File: src/rtl/rast_sample_iter_ctrl_if.sv
// Handshake bundle around the sample iterator: triangle/box in from bbox, samples out to hash.
// master = the iterator controller, slave = the surrounding pipeline (bbox + hash stages).
interface rast_sample_iter_ctrl_if #(
  parameter int SIGFIG = 24,
  parameter int VERTS  = 3,
  parameter int AXIS   = 3,
  parameter int COLORS = 3
);
  logic                          tri_valid;
  logic                          tri_ready;
  logic [VERTS*AXIS*SIGFIG-1:0]  tri_in;
  logic [COLORS*SIGFIG-1:0]      color_in;
  logic [2*SIGFIG-1:0]           box_ll;
  logic [2*SIGFIG-1:0]           box_ur;
  logic [3:0]                    subsample;
  logic                          samp_valid;
  logic                          samp_ready;
  logic [2*SIGFIG-1:0]           samp_pos;
  logic [VERTS*AXIS*SIGFIG-1:0]  samp_tri;
  logic [COLORS*SIGFIG-1:0]      samp_color;
  logic                          samp_last;

  modport master (
    input  tri_valid, tri_in, color_in, box_ll, box_ur, subsample, samp_ready,
    output tri_ready, samp_valid, samp_pos, samp_tri, samp_color, samp_last
  );
  modport slave (
    output tri_valid, tri_in, color_in, box_ll, box_ur, subsample, samp_ready,
    input  tri_ready, samp_valid, samp_pos, samp_tri, samp_color, samp_last
  );
endinterface

File: src/rtl/rast_sample_iter_ctrl.sv
// Walks one micropolygon bounding box in raster order at the MSAA sample pitch.
// Optional RAST_ITER_STATS_EN adds saturating triangle/sample counters.
module rast_sample_iter_ctrl #(
  parameter int SIGFIG = 24,
  parameter int RADIX  = 10,
  parameter int VERTS  = 3,
  parameter int AXIS   = 3,
  parameter int COLORS = 3
) (
  input  logic                     clk,
  input  logic                     rst_n,
  rast_sample_iter_ctrl_if.master  bus
`ifdef RAST_ITER_STATS_EN
  ,
  output logic [31:0]              stat_tris,
  output logic [31:0]              stat_samples
`endif
);

  typedef logic signed [SIGFIG-1:0] crd_t;
  typedef logic signed [SIGFIG:0]   wcrd_t;
  typedef enum logic {IDLE = 1'b0, TEST = 1'b1} state_t;
  typedef struct packed {
    crd_t ll_x;
    crd_t ur_x;
    crd_t ur_y;
    crd_t step;
  } box_t;

  localparam crd_t PIX = crd_t'(1) << RADIX;

  state_t                       state_q, state_d;
  box_t                         box_q, box_d;
  crd_t                         x_q, x_d, y_q, y_d;
  logic                         last_q, last_d;
  logic [VERTS*AXIS*SIGFIG-1:0] tri_q, tri_d;
  logic [COLORS*SIGFIG-1:0]     color_q, color_d;

  logic accept, adv, illegal;
  crd_t step_in, in_ll_x, in_ll_y, in_ur_x, in_ur_y;

  // One extra bit so the step past the largest coordinate cannot wrap negative.
  function automatic logic over(input crd_t c, input crd_t s, input crd_t lim);
    wcrd_t sum;
    sum = wcrd_t'({c[SIGFIG-1], c}) + wcrd_t'({s[SIGFIG-1], s});
    return sum > wcrd_t'({lim[SIGFIG-1], lim});
  endfunction

  assign in_ll_x = crd_t'(bus.box_ll[SIGFIG-1:0]);
  assign in_ll_y = crd_t'(bus.box_ll[2*SIGFIG-1:SIGFIG]);
  assign in_ur_x = crd_t'(bus.box_ur[SIGFIG-1:0]);
  assign in_ur_y = crd_t'(bus.box_ur[2*SIGFIG-1:SIGFIG]);
  assign illegal = (in_ur_x < in_ll_x) | (in_ur_y < in_ll_y);

  always_comb begin
    case (bus.subsample)
      4'b0100: step_in = PIX >> 1;
      4'b0010: step_in = PIX >> 2;
      4'b0001: step_in = PIX >> 3;
      default: step_in = PIX;
    endcase
  end

  assign bus.samp_valid = (state_q == TEST);
  assign adv            = bus.samp_valid & bus.samp_ready;
  assign bus.tri_ready  = (state_q == IDLE) | (adv & last_q);
  assign accept         = bus.tri_valid & bus.tri_ready;

  assign bus.samp_pos   = {y_q, x_q};
  assign bus.samp_last  = last_q;
  assign bus.samp_tri   = tri_q;
  assign bus.samp_color = color_q;

  always_comb begin
    state_d = state_q;
    box_d   = box_q;
    x_d     = x_q;
    y_d     = y_q;
    last_d  = last_q;
    tri_d   = tri_q;
    color_d = color_q;
    if (accept) begin
      // A new box takes priority; it may replace the final sample of the previous one.
      state_d    = TEST;
      box_d.ll_x = in_ll_x;
      box_d.ur_x = in_ur_x;
      box_d.ur_y = in_ur_y;
      box_d.step = step_in;
      x_d        = in_ll_x;
      y_d        = in_ll_y;
      last_d     = illegal | (over(in_ll_x, step_in, in_ur_x) & over(in_ll_y, step_in, in_ur_y));
      tri_d      = bus.tri_in;
      color_d    = bus.color_in;
    end else if (adv) begin
      if (last_q) begin
        state_d = IDLE;
        last_d  = 1'b0;
      end else begin
        if (over(x_q, box_q.step, box_q.ur_x)) begin
          x_d = box_q.ll_x;
          y_d = y_q + box_q.step;
        end else begin
          x_d = x_q + box_q.step;
        end
        last_d = over(x_d, box_q.step, box_q.ur_x) & over(y_d, box_q.step, box_q.ur_y);
      end
    end
  end

  always_ff @(posedge clk or negedge rst_n) begin
    if (!rst_n) begin
      state_q <= IDLE;
      box_q   <= '0;
      x_q     <= '0;
      y_q     <= '0;
      last_q  <= 1'b0;
      tri_q   <= '0;
      color_q <= '0;
    end else begin
      state_q <= state_d;
      box_q   <= box_d;
      x_q     <= x_d;
      y_q     <= y_d;
      last_q  <= last_d;
      tri_q   <= tri_d;
      color_q <= color_d;
    end
  end

`ifdef RAST_ITER_STATS_EN
  always_ff @(posedge clk or negedge rst_n) begin
    if (!rst_n) begin
      stat_tris    <= '0;
      stat_samples <= '0;
    end else begin
      if (accept && stat_tris != '1)
        stat_tris <= stat_tris + 32'd1;
      if (adv && stat_samples != '1)
        stat_samples <= stat_samples + 32'd1;
    end
  end
`endif

endmodule
File: src/flat_wrapper.sv
// flat-port wrapper written by rule: the top's interface ports become plain ports
module rast_sample_iter_ctrl_flat 
#(
  parameter int SIGFIG = 24,
  parameter int RADIX  = 10,
  parameter int VERTS  = 3,
  parameter int AXIS   = 3,
  parameter int COLORS = 3
)
  (clk, rst_n, bus_tri_valid, bus_tri_in, bus_color_in, bus_box_ll, bus_box_ur, bus_subsample, bus_samp_ready, bus_tri_ready, bus_samp_valid, bus_samp_pos, bus_samp_tri, bus_samp_color, bus_samp_last);
  rast_sample_iter_ctrl_if #(.SIGFIG(SIGFIG), .VERTS(VERTS), .AXIS(AXIS), .COLORS(COLORS)) bus_i ();
  input  logic clk;
  input  logic rst_n;
  input wire logic [$bits(bus_i.tri_valid)-1:0] bus_tri_valid;
  input wire logic [$bits(bus_i.tri_in)-1:0] bus_tri_in;
  input wire logic [$bits(bus_i.color_in)-1:0] bus_color_in;
  input wire logic [$bits(bus_i.box_ll)-1:0] bus_box_ll;
  input wire logic [$bits(bus_i.box_ur)-1:0] bus_box_ur;
  input wire logic [$bits(bus_i.subsample)-1:0] bus_subsample;
  input wire logic [$bits(bus_i.samp_ready)-1:0] bus_samp_ready;
  output wire logic [$bits(bus_i.tri_ready)-1:0] bus_tri_ready;
  output wire logic [$bits(bus_i.samp_valid)-1:0] bus_samp_valid;
  output wire logic [$bits(bus_i.samp_pos)-1:0] bus_samp_pos;
  output wire logic [$bits(bus_i.samp_tri)-1:0] bus_samp_tri;
  output wire logic [$bits(bus_i.samp_color)-1:0] bus_samp_color;
  output wire logic [$bits(bus_i.samp_last)-1:0] bus_samp_last;
  assign bus_i.tri_valid = bus_tri_valid;
  assign bus_i.tri_in = bus_tri_in;
  assign bus_i.color_in = bus_color_in;
  assign bus_i.box_ll = bus_box_ll;
  assign bus_i.box_ur = bus_box_ur;
  assign bus_i.subsample = bus_subsample;
  assign bus_i.samp_ready = bus_samp_ready;
  assign bus_tri_ready = bus_i.tri_ready;
  assign bus_samp_valid = bus_i.samp_valid;
  assign bus_samp_pos = bus_i.samp_pos;
  assign bus_samp_tri = bus_i.samp_tri;
  assign bus_samp_color = bus_i.samp_color;
  assign bus_samp_last = bus_i.samp_last;
  rast_sample_iter_ctrl #(.SIGFIG(SIGFIG), .RADIX(RADIX), .VERTS(VERTS), .AXIS(AXIS), .COLORS(COLORS)) u_core (.clk(clk), .rst_n(rst_n), .bus(bus_i));
endmodule
File: config.mk
export PLATFORM = ihp-sg13g2
export DESIGN_NAME = rast_sample_iter_ctrl_flat
export DESIGN_NICKNAME = d
export VERILOG_FILES = /design/src/rtl/rast_sample_iter_ctrl_if.sv /design/src/rtl/rast_sample_iter_ctrl.sv /design/src/flat_wrapper.sv
export SDC_FILE = /design/constraint.sdc
export NUM_CORES = 1
export LEC_CHECK = 0
export BUFFER_PORTS_ARGS = -buffer_cell sg13g2_buf_2
export CORE_AREA = 18 18 470 338
export DETAILED_ROUTE_END_ITERATION = 16
export DIE_AREA = 0 0 488 356
export PLACE_DENSITY_LB_ADDON = 0.12
export RECOVER_POWER = 100
export SETUP_SLACK_MARGIN = 0.05
export SLEW_MARGIN = 20
export SYNTH_ARGS = -nofsm -noshare
export SYNTH_HDL_FRONTEND = slang
export SYNTH_SLANG_ARGS = --single-unit
File: constraint.sdc
create_clock -name clk -period 3.81 [get_ports clk]
set_input_delay 0.1905 -clock clk [delete_from_list [all_inputs] [get_ports clk]]
set_output_delay 0.1905 -clock clk [all_outputs]
set_load 0.01 [all_outputs]
==> summary.txt, run 1 <==
GRT
  – Tot GR Track Use: 8.92%
  – Largest net degree at the start of global routing: 9
  – First-pass GRT wire length: 178000 µm
  – Antenna violations before repair: 0
  – Vias in the first global route: roughly 23000
  – Gr ovfl total: 0

Timing
  – Final Max Slew Viols: 0
  – Crit share post-route: 107%
  – Setup Viol. Count Final: 1
  – Unrepaired setup endpoints after global routing: true
  – Max-slew headroom at the worst pin: between 80% and 90%
  – Worst Tran Pin Value: ~0.45 ns
  – Final worst slack: -0.259 ns
  – Final Hold Viols: 0
  – Clock skew: around 0.020 ns
  – FMAX: approximately 250 MHz
  – Final min period: approximately 4 ns
  – Max-fanout violation count: 0

Drt
  – Highest metal used: Metal5
  – Routed Antenna Nets: 0
  – DR vias/cell: 6.08
  – Metal4 routed WL: about 2500 µm
  – Drt wl/cell: about 35 µm
  – Metal2 Wirelength: approximately 55000 µm
  – Via count: about 22000
  – Initial drt markers: about 1000
  – DRC viols: 0
  – Routed wl Metal3: around 68000 µm
  – First-pass DRT Iterations: 5
  – WL final: roughly 120000 µm

Clock tree
  – Worst-Skew Late Latency: just over 0.3 ns
  – Num CTS Buffers: 61
  – Root buffer cell: buf_16
  – CTS tree: done
  – H-tree depth: 3
  – Clock Tree Buf Depth: 3
  – Clk pin slew, worst setup/hold paths: 0.03 ns
  – Sink Count: about 410

Floorplan
  – IO Pins: 731
  – Core footprint: ~0.14 mm²
  – Full die area: ~0.17 mm²
  – Num rows: 84
  – Die width: 488 µm
  – Starting Density: about 30%
  – Number of tap instances: 0
  – Die H: roughly 360 µm

Setup path
  – CP max stage cell: a221oi_1
  – Kind of critical path: register to register
  – Worst path max stage delay: 0.21 ns
  – Crit end category: register
  – Critical-path maximum fanout: 6
  – Startpoint types: register
  – Critical Path AT: around 4.2 ns
  – Most common cell on crit path: a221oi_1
  – Worst Path Required: 3.98 ns

Worst hold path
  – Worst Hold Class: input pin to register

Logic synthesis
  – Synth Register Bits: about 410
  – Synth warn: 1
  – Post-synthesis mux area share: 14.6%
  – Xor/xnor share of the synthesized area: 3.88%
  – Synthesized net count: approximately 2900
  – Compound-Gate Fraction of Synth Area: a little under an eighth
  – Gate Count Post-Synth: 2495
  – Synth cell types: 35
  – Synth Cell Area: around 0.043 mm²
  – Largest family of logic cells by synthesized area: simple AND/OR/NAND/NOR gates
  – Synth Flop Type: dfrbpq_1
  – Avg Inst Size Synth: between 15 and 20 µm²
  – Simple-Gate Fraction of Synth Area: 15.5%
  – Sequential element share of the synthesized area: roughly 48%

Placed design
  – Post-DP HPWL: around 100000 µm
  – PortBufs: 730
  – GP Congestion: 0.617
  – # placed instances: between 3000 and 4000

Cells and area
  – Fin cells: approximately 3600
  – Layout area overhead: 27.0%
  – Antenna diodes: 0
  – Fraction of layout cells with a size suffix above 1: roughly 16%
  – Utilization after layout: between 30% and 40%
  – Final net count: slightly below 4000
  – Filler cells: about 9200

Flow run
  – Max-Cap Viols: 0

Status
  – Failing checks: setup timing
  – Status: finished with violations

Power
  – Maximum vdd drop: roughly 0.0077 V
  – Pwr dens: ~410 mW/mm²
  – Leak: ~6000 nW
## timing repair
action	CTS	global route
pin swaps	53	23
gates resized for setup	28	5
endpoints found under the setup margin	1	2
setup buffers	40	6
endpoints found under the hold margin	58	3
hold buffers	58	3
## worst max-delay path, delay by kind of cell (launching register included)
| family | cells | cell delay [ns] |
|---|---|---|
| muxes | 1 | 0.14 |
| and+or+nand+nor | 7 | 0.82 |
| AOI/OAI and AO/OA | 12 | 1.54 |
| buffers and inverters | 11 | 1.26 |
| DFF | 1 | 0.19 |
## metrics by stage
| step | TNS [ns] | power [mW] | instance area [µm²] | hold WS [ns] | worst slack (ns) |
|---|---|---|---|---|---|
| 5_1_grt | -0.559 | 23.7 | 54200 | 0.000370 | -0.559 |
| 3_5_place_dp | -0.321 | 18.7 | 50300 | 0.278 | -0.321 |
| 3_3_place_gp | -0.181 | 18.7 | 50300 | 0.274 | -0.181 |
| 4_1_cts | -0.0378 | 22.9 | 54700 | 0.0000899 | -0.0378 |
| 6_report | -0.259 | 22.5 | 54200 | 0.0768 | -0.259 |
| 2_1_floorplan | 0 | 15.0 | 42700 | 0.260 | 0.0998 |
## layout by cell type (no fill, tap or decap), types with 44 or more instances in the layout
master         synthesis  final
inv_1                109    109
buf_1                217    726
nor3_1                46     44
a221oi_1              47     47
nor2_1               144    143
nand3_1               68     68
nand2_1              214    213
buf_16                 4     67
nand2b_1              53     53
dfrbpq_1             414    410
mux2_1               343    343
buf_2                 13    441
xnor2_1               82     82
o21ai_1              246    246
dlygate4sd3_1          0     61
a21oi_1              129    122
## power by group
group	internal (mW)	switching [mW]	total, mW
logic	4.10	4.71	8.82
registers	8.81	0.980	9.79
clock network	2.48	1.37	3.85
total	15.4	7.06	22.5
## worst paths after layout
kind	from	end	slack, ns	depth (start not counted)
worst min-delay path	bus_box_ur[0]	u_core.box_q[48]$_DFFE_PN0P_	0.08	3
worst max-delay path	u_core.x_q[7]$_DFFE_PN0P_	u_core.bus.samp_last$_DFFE_PN0P_	-0.26	31
max in group asynchronous	rst_n	u_core.bus.samp_tri[185]$_DFFE_PN0P_	2.17	6
min in group asynchronous	rst_n	u_core.bus.samp_tri[13]$_DFFE_PN0P_	0.26	1
worst max register to register	u_core.x_q[7]$_DFFE_PN0P_	u_core.bus.samp_last$_DFFE_PN0P_	-0.26	31
worst min register to register	u_core.box_q[78]$_DFFE_PN0P_	u_core.box_q[78]$_DFFE_PN0P_	0.29	2
## registers in the layout, summed over array words and instances, names as in the netlist
register / flops
u_core.x_q: 24
u_core.bus.samp_color: 72
u_core.box_q: 76
u_core.bus.samp_tri: 216
u_core.y_q: 24
u_core.bus.samp_valid: 1
u_core.bus.samp_last: 1
## layer usage
metal   track usage [%]  vias to the layer above
Metal4            0.133                        9
Metal5                0                        -
Metal3             17.7                      417
Metal1                -                    11100
Metal2             17.8                    10100
## Yosys cell counts, types with 41 or more instances
| master | number | area [µm²] |
|---|---|---|
| buf_1 | 217 | 1570 |
| nand2b_1 | 53 | 481 |
| a22oi_1 | 41 | 445 |
| mux2_1 | 343 | 6220 |
| xnor2_1 | 82 | 1190 |
| inv_1 | 109 | 593 |
| nand2_1 | 214 | 1550 |
| nor2_1 | 144 | 1050 |
| o21ai_1 | 246 | 2230 |
| a221oi_1 | 47 | 682 |
| a21oi_1 | 129 | 1170 |
| nand3_1 | 68 | 617 |
| nor3_1 | 46 | 417 |
| dfrbpq_1 | 414 | 20300 |
## kinds of logic (layout without fill, tap and decap cells)
kind of cell    after synthesis  after routing
flops                       414            414
xor+xnor                    114            114
compound gates              502            502
mux                         343            343
buf+inv                     367           1424
simple gates                755            755
## area by class of cell
type	instances	area, µm²	share of cell area, %
Sequential cell	414	20300	37.4
Multi-Input combinational cell	1714	19600	36.2
Timing Repair Buffer	1249	10700	19.8
Clock buffer	65	2950	5.44
Inverter	109	593	1.09
Clock inverter	1	7.26	0.0134
No activity file was read; power rests on OpenSTA's default activity.
==> run 2, diff against run 1 <==
Settings changed: SETUP_SLACK_MARGIN 0.05 to default.
==> summary.txt, run 2 (synthesized netlist as in run 1, its figures left out) <==
Setup path
  – CP max stage cell: dfrbpq_2
  – R2R Setup Slk: -0.20 ns (+0.06 ns)
  – Worst Path Required: 3.98 ns (about the same)
  – Critical-path maximum fanout: 6 (unchanged)
  – Startpoint types: register
  – Crit end category: register
  – Kind of critical path: register to register
  – Critical Path AT: 4.18 ns (-0.06 ns)
  – Most common cell on crit path: buf_8
  – Worst path max stage delay: 0.20 ns (about the same)

Power
  – Maximum vdd drop: 0.00824 V (+6.7%)
  – Leak: 5880 nW (about the same)
  – Pwr dens: 416 mW/mm² (+0.30%)
  – Total power: 22.6 mW (+0.47%)

Placed design
  – Post-DP HPWL: 104000 µm (unchanged)
  – GP Congestion: 0.617 (unchanged)
  – PortBufs: 730 (unchanged)
  – Post-place instance area: 0.0503 mm² (unchanged)

Clock tree
  – Worst-Skew Late Latency: 0.31 ns (about the same)
  – CTS tree: done
  – H-tree depth: 3 (unchanged)
  – Num CTS Buffers: 61 (unchanged)
  – Clock Tree Buf Depth: 3 (unchanged)
  – Clk pin slew, worst setup/hold paths: 0.03 ns (about the same)
  – Root buffer cell: buf_16
  – Sink Count: 414 (unchanged)

GRT
  – First-pass GRT wire length: 178000 µm (about the same)
  – Gr ovfl total: 0 (unchanged)
  – Tot GR Track Use: 8.92% (about the same)
  – Vias in the first global route: 23400 (+0.039%)
  – Antenna violations before repair: 0 (unchanged)
  – Largest net degree at the start of global routing: 9 (unchanged)

Drt
  – Via count: 21600 (+0.079%)
  – DRC viols: 0 (unchanged)
  – Routed wl Metal3: 67800 µm (about the same)
  – Metal2 Wirelength: 54500 µm (-0.24%)
  – First-pass DRT Iterations: 5 (unchanged)
  – Initial drt markers: 941 (-3.9%)
  – Drt wl/cell: 35.2 µm (about the same)
  – Routed Antenna Nets: 0 (unchanged)
  – DR vias/cell: 6.08 (about the same)
  – Metal4 routed WL: 2600 µm (+3.7%)
  – WL final: 125000 µm (about the same)

Timing
  – Setup Viol. Count Final: 1 (unchanged)
  – WHS: 0.0762 ns (-0.000594 ns)
  – Max-slew headroom at the worst pin: 82.5% (+0.60 points)
  – Final Max Slew Viols: 0 (unchanged)
  – Crit share post-route: 105% (-1.5 points)
  – Post-route setup TNS: -0.201 ns (+0.0585 ns)
  – FMAX: 249 MHz (+1.5%)
  – Final Hold Viols: 0 (unchanged)
  – Unrepaired setup endpoints after global routing: true
  – Final worst slack: -0.201 ns (+0.0585 ns)
  – Worst Tran Pin Value: 0.438 ns (-0.0150 ns)
  – Final min period: 4.01 ns (-0.0585 ns)
  – Max-fanout violation count: 0 (unchanged)
  – Clock skew: 0.0193 ns (-0.000390 ns)

Floorplan
  – Full die area: 0.174 mm² (unchanged)
  – Num rows: 84 (unchanged)
  – Starting Density: 29.7% (unchanged)
  – Die width: 488 µm (unchanged)
  – IO Pins: 731 (unchanged)
  – Number of tap instances: 0 (unchanged)
  – Core footprint: 0.143 mm² (unchanged)
  – Die H: 356 µm (unchanged)

Status
  – Status: finished with violations
  – Failing checks: setup timing

Cells and area
  – Layout area overhead: 27.3%
  – Fraction of layout cells with a size suffix above 1: 15.5% (-0.23 points)
  – Post-layout instance area: 0.0543 mm² (+0.17%)
  – Max reg flops: 216 (unchanged)
  – Final net count: 3942 (+0.025%)
  – Most frequent cells in the layout: 738 x buf_1, 424 x buf_2, 410 x dfrbpq_1, 343 x mux2_1, 246 x o21ai_1
  – Filler cells: 9182 (-0.23%)
  – Most common cell after layout, fill and taps aside: buf_1
  – Antenna diodes: 0 (unchanged)

Flow run
  – Max-Cap Viols: 0 (unchanged)

Worst hold path
  – Worst Hold Class: input pin to register
## run 2: cell types whose count changed in the layout (fill, tap and decap cells not counted), moves of 2 or more
cell | before | now
nor3_1 | 44 | 42
nor3_2 | 5 | 7
buf_1 | 726 | 738
buf_8 | 12 | 17
buf_2 | 441 | 424
## run 2: path summary, 6_finish.rpt
check	cells after the start	start	endpoint
max in group asynchronous	6	rst_n	u_core.bus.samp_tri[185]$_DFFE_PN0P_
min in group asynchronous	1	rst_n	u_core.bus.samp_tri[13]$_DFFE_PN0P_
setup reg to reg	31	u_core.x_q[7]$_DFFE_PN0P_	u_core.bus.samp_last$_DFFE_PN0P_
hold reg to reg	2	u_core.box_q[78]$_DFFE_PN0P_	u_core.box_q[78]$_DFFE_PN0P_
hold / removal	3	bus_box_ur[3]	u_core.box_q[51]$_DFFE_PN0P_
setup / recovery	31	u_core.x_q[7]$_DFFE_PN0P_	u_core.bus.samp_last$_DFFE_PN0P_
## run 2: report_power, final
part           total (mW)  switching [mW]  internal (mW)
Clock                3.85            1.37           2.48
Sequential           9.80           0.984           8.81
Combinational        8.92            4.75           4.17
Total                22.6            7.09           15.5
## run 2: cell type report
cell class / instances / area, µm² / area share, %
flip-flops and latches: 414 / 20300 / 37.4
multi-input cells: 1714 / 19600 / 36.2
repair buffers: 1250 / 10800 / 19.9
clock buffers: 65 / 2950 / 5.43
inverters: 109 / 593 / 1.09
clock inverters: 1 / 7.26 / 0.0134
## run 2: per-layer routing
layer   global-route usage [%]  vias up  share of wire, %
Metal3                    17.7      422                54
Metal2                    17.8    10100                44
Metal5                       0        -             0.022
Metal4                   0.133        6               2.1
Metal1                       -    11100                 -
## run 2: per-stage QoR
stage / utilization, % / instances / worst slack [ns]
after floorplan: - / 2495 / 0.0998
after global placement: 35.1 / 3380 / -0.181
after detailed placement: 35.1 / 3380 / -0.321
after CTS: 38.1 / 3540 / -0.0366
after global routing: 37.9 / 3553 / -0.603
final: 37.9 / 3553 / -0.201
## run 2: critical path: cells and delay by family (launching register included)
kind                   cells  cell delay (ns)
buffers and inverters     11             1.11
AND/OR/NAND/NOR           11             1.43
AO/OA/AOI/OAI              9             1.14
flip-flops                 1             0.20
## run 2: timing repair
item                                    CTS  global route
setup buffers                            37            10
endpoints found under the setup margin    1             1
pin swaps                                46            31
resized for setup                        34            10
gates cloned                              0             0
endpoints found under the hold margin    58             3
hold buffers                             58             3
==> run 3, diff against run 2 <==
==> constraint.sdc (replaced) <==
create_clock -name clk -period 3.81 [get_ports clk]
set_input_delay 0.762 -clock clk [delete_from_list [all_inputs] [get_ports clk]]
set_output_delay 0.762 -clock clk [all_outputs]
set_load 0.01 [all_outputs]
==> summary.txt, run 3 (synthesized netlist as in run 1, its figures left out) <==
Drt
  – Via count: 21400 (-0.81%)
  – WL final: 126000 µm (+0.69%)
  – DR vias/cell: 6.02 (-0.98%)
  – First-pass DRT Iterations: 5 (unchanged)
  – Initial drt markers: 787 (-16%)
  – Drt wl/cell: 35.4 µm (+0.52%)
  – Routed Antenna Nets: 0 (unchanged)
  – DRC viols: 0 (unchanged)

Clock tree
  – H-tree depth: 3 (unchanged)
  – Clk pin slew, worst setup/hold paths: 0.03 ns (about the same)
  – Worst-Skew Late Latency: 0.31 ns (about the same)
  – CTS tree: done
  – Hold Buf Count CTS: 0 (-100%)
  – Sink Count: 414 (unchanged)
  – Num CTS Buffers: 61 (unchanged)
  – Clock Tree Buf Depth: 3 (unchanged)
  – Root buffer cell: buf_16

Power
  – Leak: 5890 nW (+0.15%)
  – Pwr dens: 417 mW/mm² (+0.36%)
  – Maximum vdd drop: 0.00621 V (-25%)

Timing
  – Max-fanout violation count: 0 (unchanged)
  – Final worst slack: -0.218 ns (-0.0170 ns)
  – WHS: 0.288 ns (+0.212 ns)
  – Worst Tran Pin Value: 0.601 ns (+0.164 ns)
  – Clock skew: 0.0182 ns (-0.00106 ns)
  – Post-route setup TNS: -0.218 ns (-0.0170 ns)
  – Unrepaired setup endpoints after global routing: true
  – Final Max Slew Viols: 0 (unchanged)
  – Final min period: 4.03 ns (+0.0170 ns)
  – Setup Viol. Count Final: 1 (unchanged)
  – Max-slew headroom at the worst pin: 76.0% (-6.5 points)
  – FMAX: 248 MHz (-0.42%)
  – Final Hold Viols: 0 (unchanged)
  – Crit share post-route: 106% (+0.45 points)

Setup path
  – Worst Path Required: 3.97 ns (about the same)
  – Worst setup path start: u_core.x_q[8]$_DFFE_PN0P_
  – RR Startpoint: u_core.x_q[8]$_DFFE_PN0P_
  – Critical Path AT: 4.19 ns (about the same)
  – Critical-path maximum fanout: 8 (+2)
  – Crit end category: register
  – Kind of critical path: register to register
  – Worst r2r dst: u_core.bus.samp_last$_DFFE_PN0P_
  – Crit path to: u_core.bus.samp_last$_DFFE_PN0P_
  – Startpoint types: register
  – R2R Setup Slk: -0.22 ns (-0.02 ns)
  – Worst R2R Path Depth: 27 (-13%)

Cells and area
  – Most common cell after layout, fill and taps aside: buf_1
  – Post-layout instance area: 0.0536 mm² (-1.2%)
  – Filler cells: 9283 (+1.1%)
  – Final net count: 3948 (+0.15%)
  – Max reg flops: 216 (unchanged)
  – Most frequent cells in the layout: 800 x buf_1, 434 x buf_2, 409 x dfrbpq_1, 343 x mux2_1, 246 x o21ai_1
  – Fraction of layout cells with a size suffix above 1: 15.5% (+0.030 points)
  – Antenna diodes: 0 (unchanged)
  – Layout area overhead: 25.7%

Placed design
  – Post-DP HPWL: 105000 µm (+1.3%)
  – Place WS: -0.271 ns (+0.0500 ns)
  – GP Congestion: 0.617 (about the same)
  – Post-place instance area: 0.0508 mm² (+0.96%)
  – PortBufs: 730 (unchanged)

Floorplan
  – Die width: 488 µm (unchanged)
  – Starting Density: 29.7% (unchanged)
  – Core footprint: 0.143 mm² (unchanged)
  – Number of tap instances: 0 (unchanged)
  – Num rows: 84 (unchanged)
  – Die H: 356 µm (unchanged)
  – IO Pins: 731 (unchanged)
  – Full die area: 0.174 mm² (unchanged)

GRT
  – Largest net degree at the start of global routing: 9 (unchanged)
  – First-pass GRT wire length: 179000 µm (+0.53%)
  – Vias in the first global route: 23300 (-0.23%)
  – Antenna violations before repair: 0 (unchanged)
  – Tot GR Track Use: 8.99% (+0.069 points)
  – Gr ovfl total: 0 (unchanged)

Status
  – Status: finished with violations
  – Failing checks: setup timing

Flow run
  – Max-Cap Viols: 0 (unchanged)

Worst hold path
  – Worst Hold Class: register to register
-- run 3: cell count changes in the layout (fill, tap and decap cells not counted), moves of 3 or more --
cell,before,now
nor3_2,7,3
buf_1,738,800
buf_2,424,434
buf_4,8,11
buf_8,17,10
nor3_1,42,46
dlygate4sd3_1,61,0
-- run 3: how the worst min path moves through the flow --
stage | start | endpoint | slack (ns) | cells after the start
floorplan | u_core.box_q[78]$_DFFE_PN0P_ | u_core.box_q[78]$_DFFE_PN0P_ | 0.26 | 2
CTS | u_core.box_q[93]$_DFFE_PN0P_ | u_core.box_q[93]$_DFFE_PN0P_ | 0.29 | 2
global placement | u_core.box_q[75]$_DFFE_PN0P_ | u_core.box_q[75]$_DFFE_PN0P_ | 0.28 | 2
global route | u_core.box_q[93]$_DFFE_PN0P_ | u_core.box_q[93]$_DFFE_PN0P_ | 0.30 | 2
finish | u_core.box_q[77]$_DFFE_PN0P_ | u_core.box_q[77]$_DFFE_PN0P_ | 0.29 | 2
detailed placement | u_core.box_q[93]$_DFFE_PN0P_ | u_core.box_q[93]$_DFFE_PN0P_ | 0.28 | 2
-- run 3: layer usage --
layer   up-vias  GRT usage, %  wire length (µm)
Metal1    11100             -                 -
Metal2    10000          18.0             55600
Metal3      316          17.7             67700
Metal4        0         0.248              2520
Metal5        -             0                 0
-- run 3: final cells by class --
class	instances	area, µm²	area share [%]
Inverter	109	593	1.11
Clock buffer	65	2950	5.50
Timing Repair Buffer	1256	10200	19.0
Multi-Input combinational cell	1714	19600	36.6
Clock inverter	1	7.26	0.0135
Sequential cell	414	20300	37.8
-- run 3: where the power goes --
part           internal (mW)  switching [mW]
combinational           4.02            4.73
sequential              8.81           0.963
clock                   2.48            1.35
-- run 3: stage by stage --
stage,total power [mW],util (%),std cells
final,22.4,37.4,3559
after global routing,23.7,37.4,3559
after CTS,22.8,37.7,3541
after detailed placement,18.8,35.4,3439
after global placement,18.8,35.4,3439
after floorplan,15.0,-,2495
-- run 3: timing repair --
action | 4_1_cts | 5_1_grt
pin swaps | 26 | 29
endpoints found under the setup margin | 1 | 1
cloned | 0 | 0
setup buffers | 38 | 21
gates resized for setup | 9 | 16
-- run 3: critical path, stage by stage (launching register included) --
cell      delay [ns]
dfrbpq_2        0.20
nand3_1         0.10
a221oi_1        0.20
o21ai_1         0.15
buf_8           0.12
buf_16          0.08
nor3_2          0.09
mux2_1          0.15
nand4_1         0.16
buf_4           0.13
or3_1           0.13
o21ai_1         0.14
buf_4           0.18
nand3_1         0.09
a221oi_1        0.27
o21ai_1         0.18
a221oi_1        0.28
buf_2           0.16
buf_1           0.09
a21oi_2         0.07
or2_1           0.14
nor2_2          0.07
a21oi_2         0.06
or4_1           0.22
buf_2           0.10
nor2_1          0.06
a221oi_1        0.11
a221oi_1        0.15
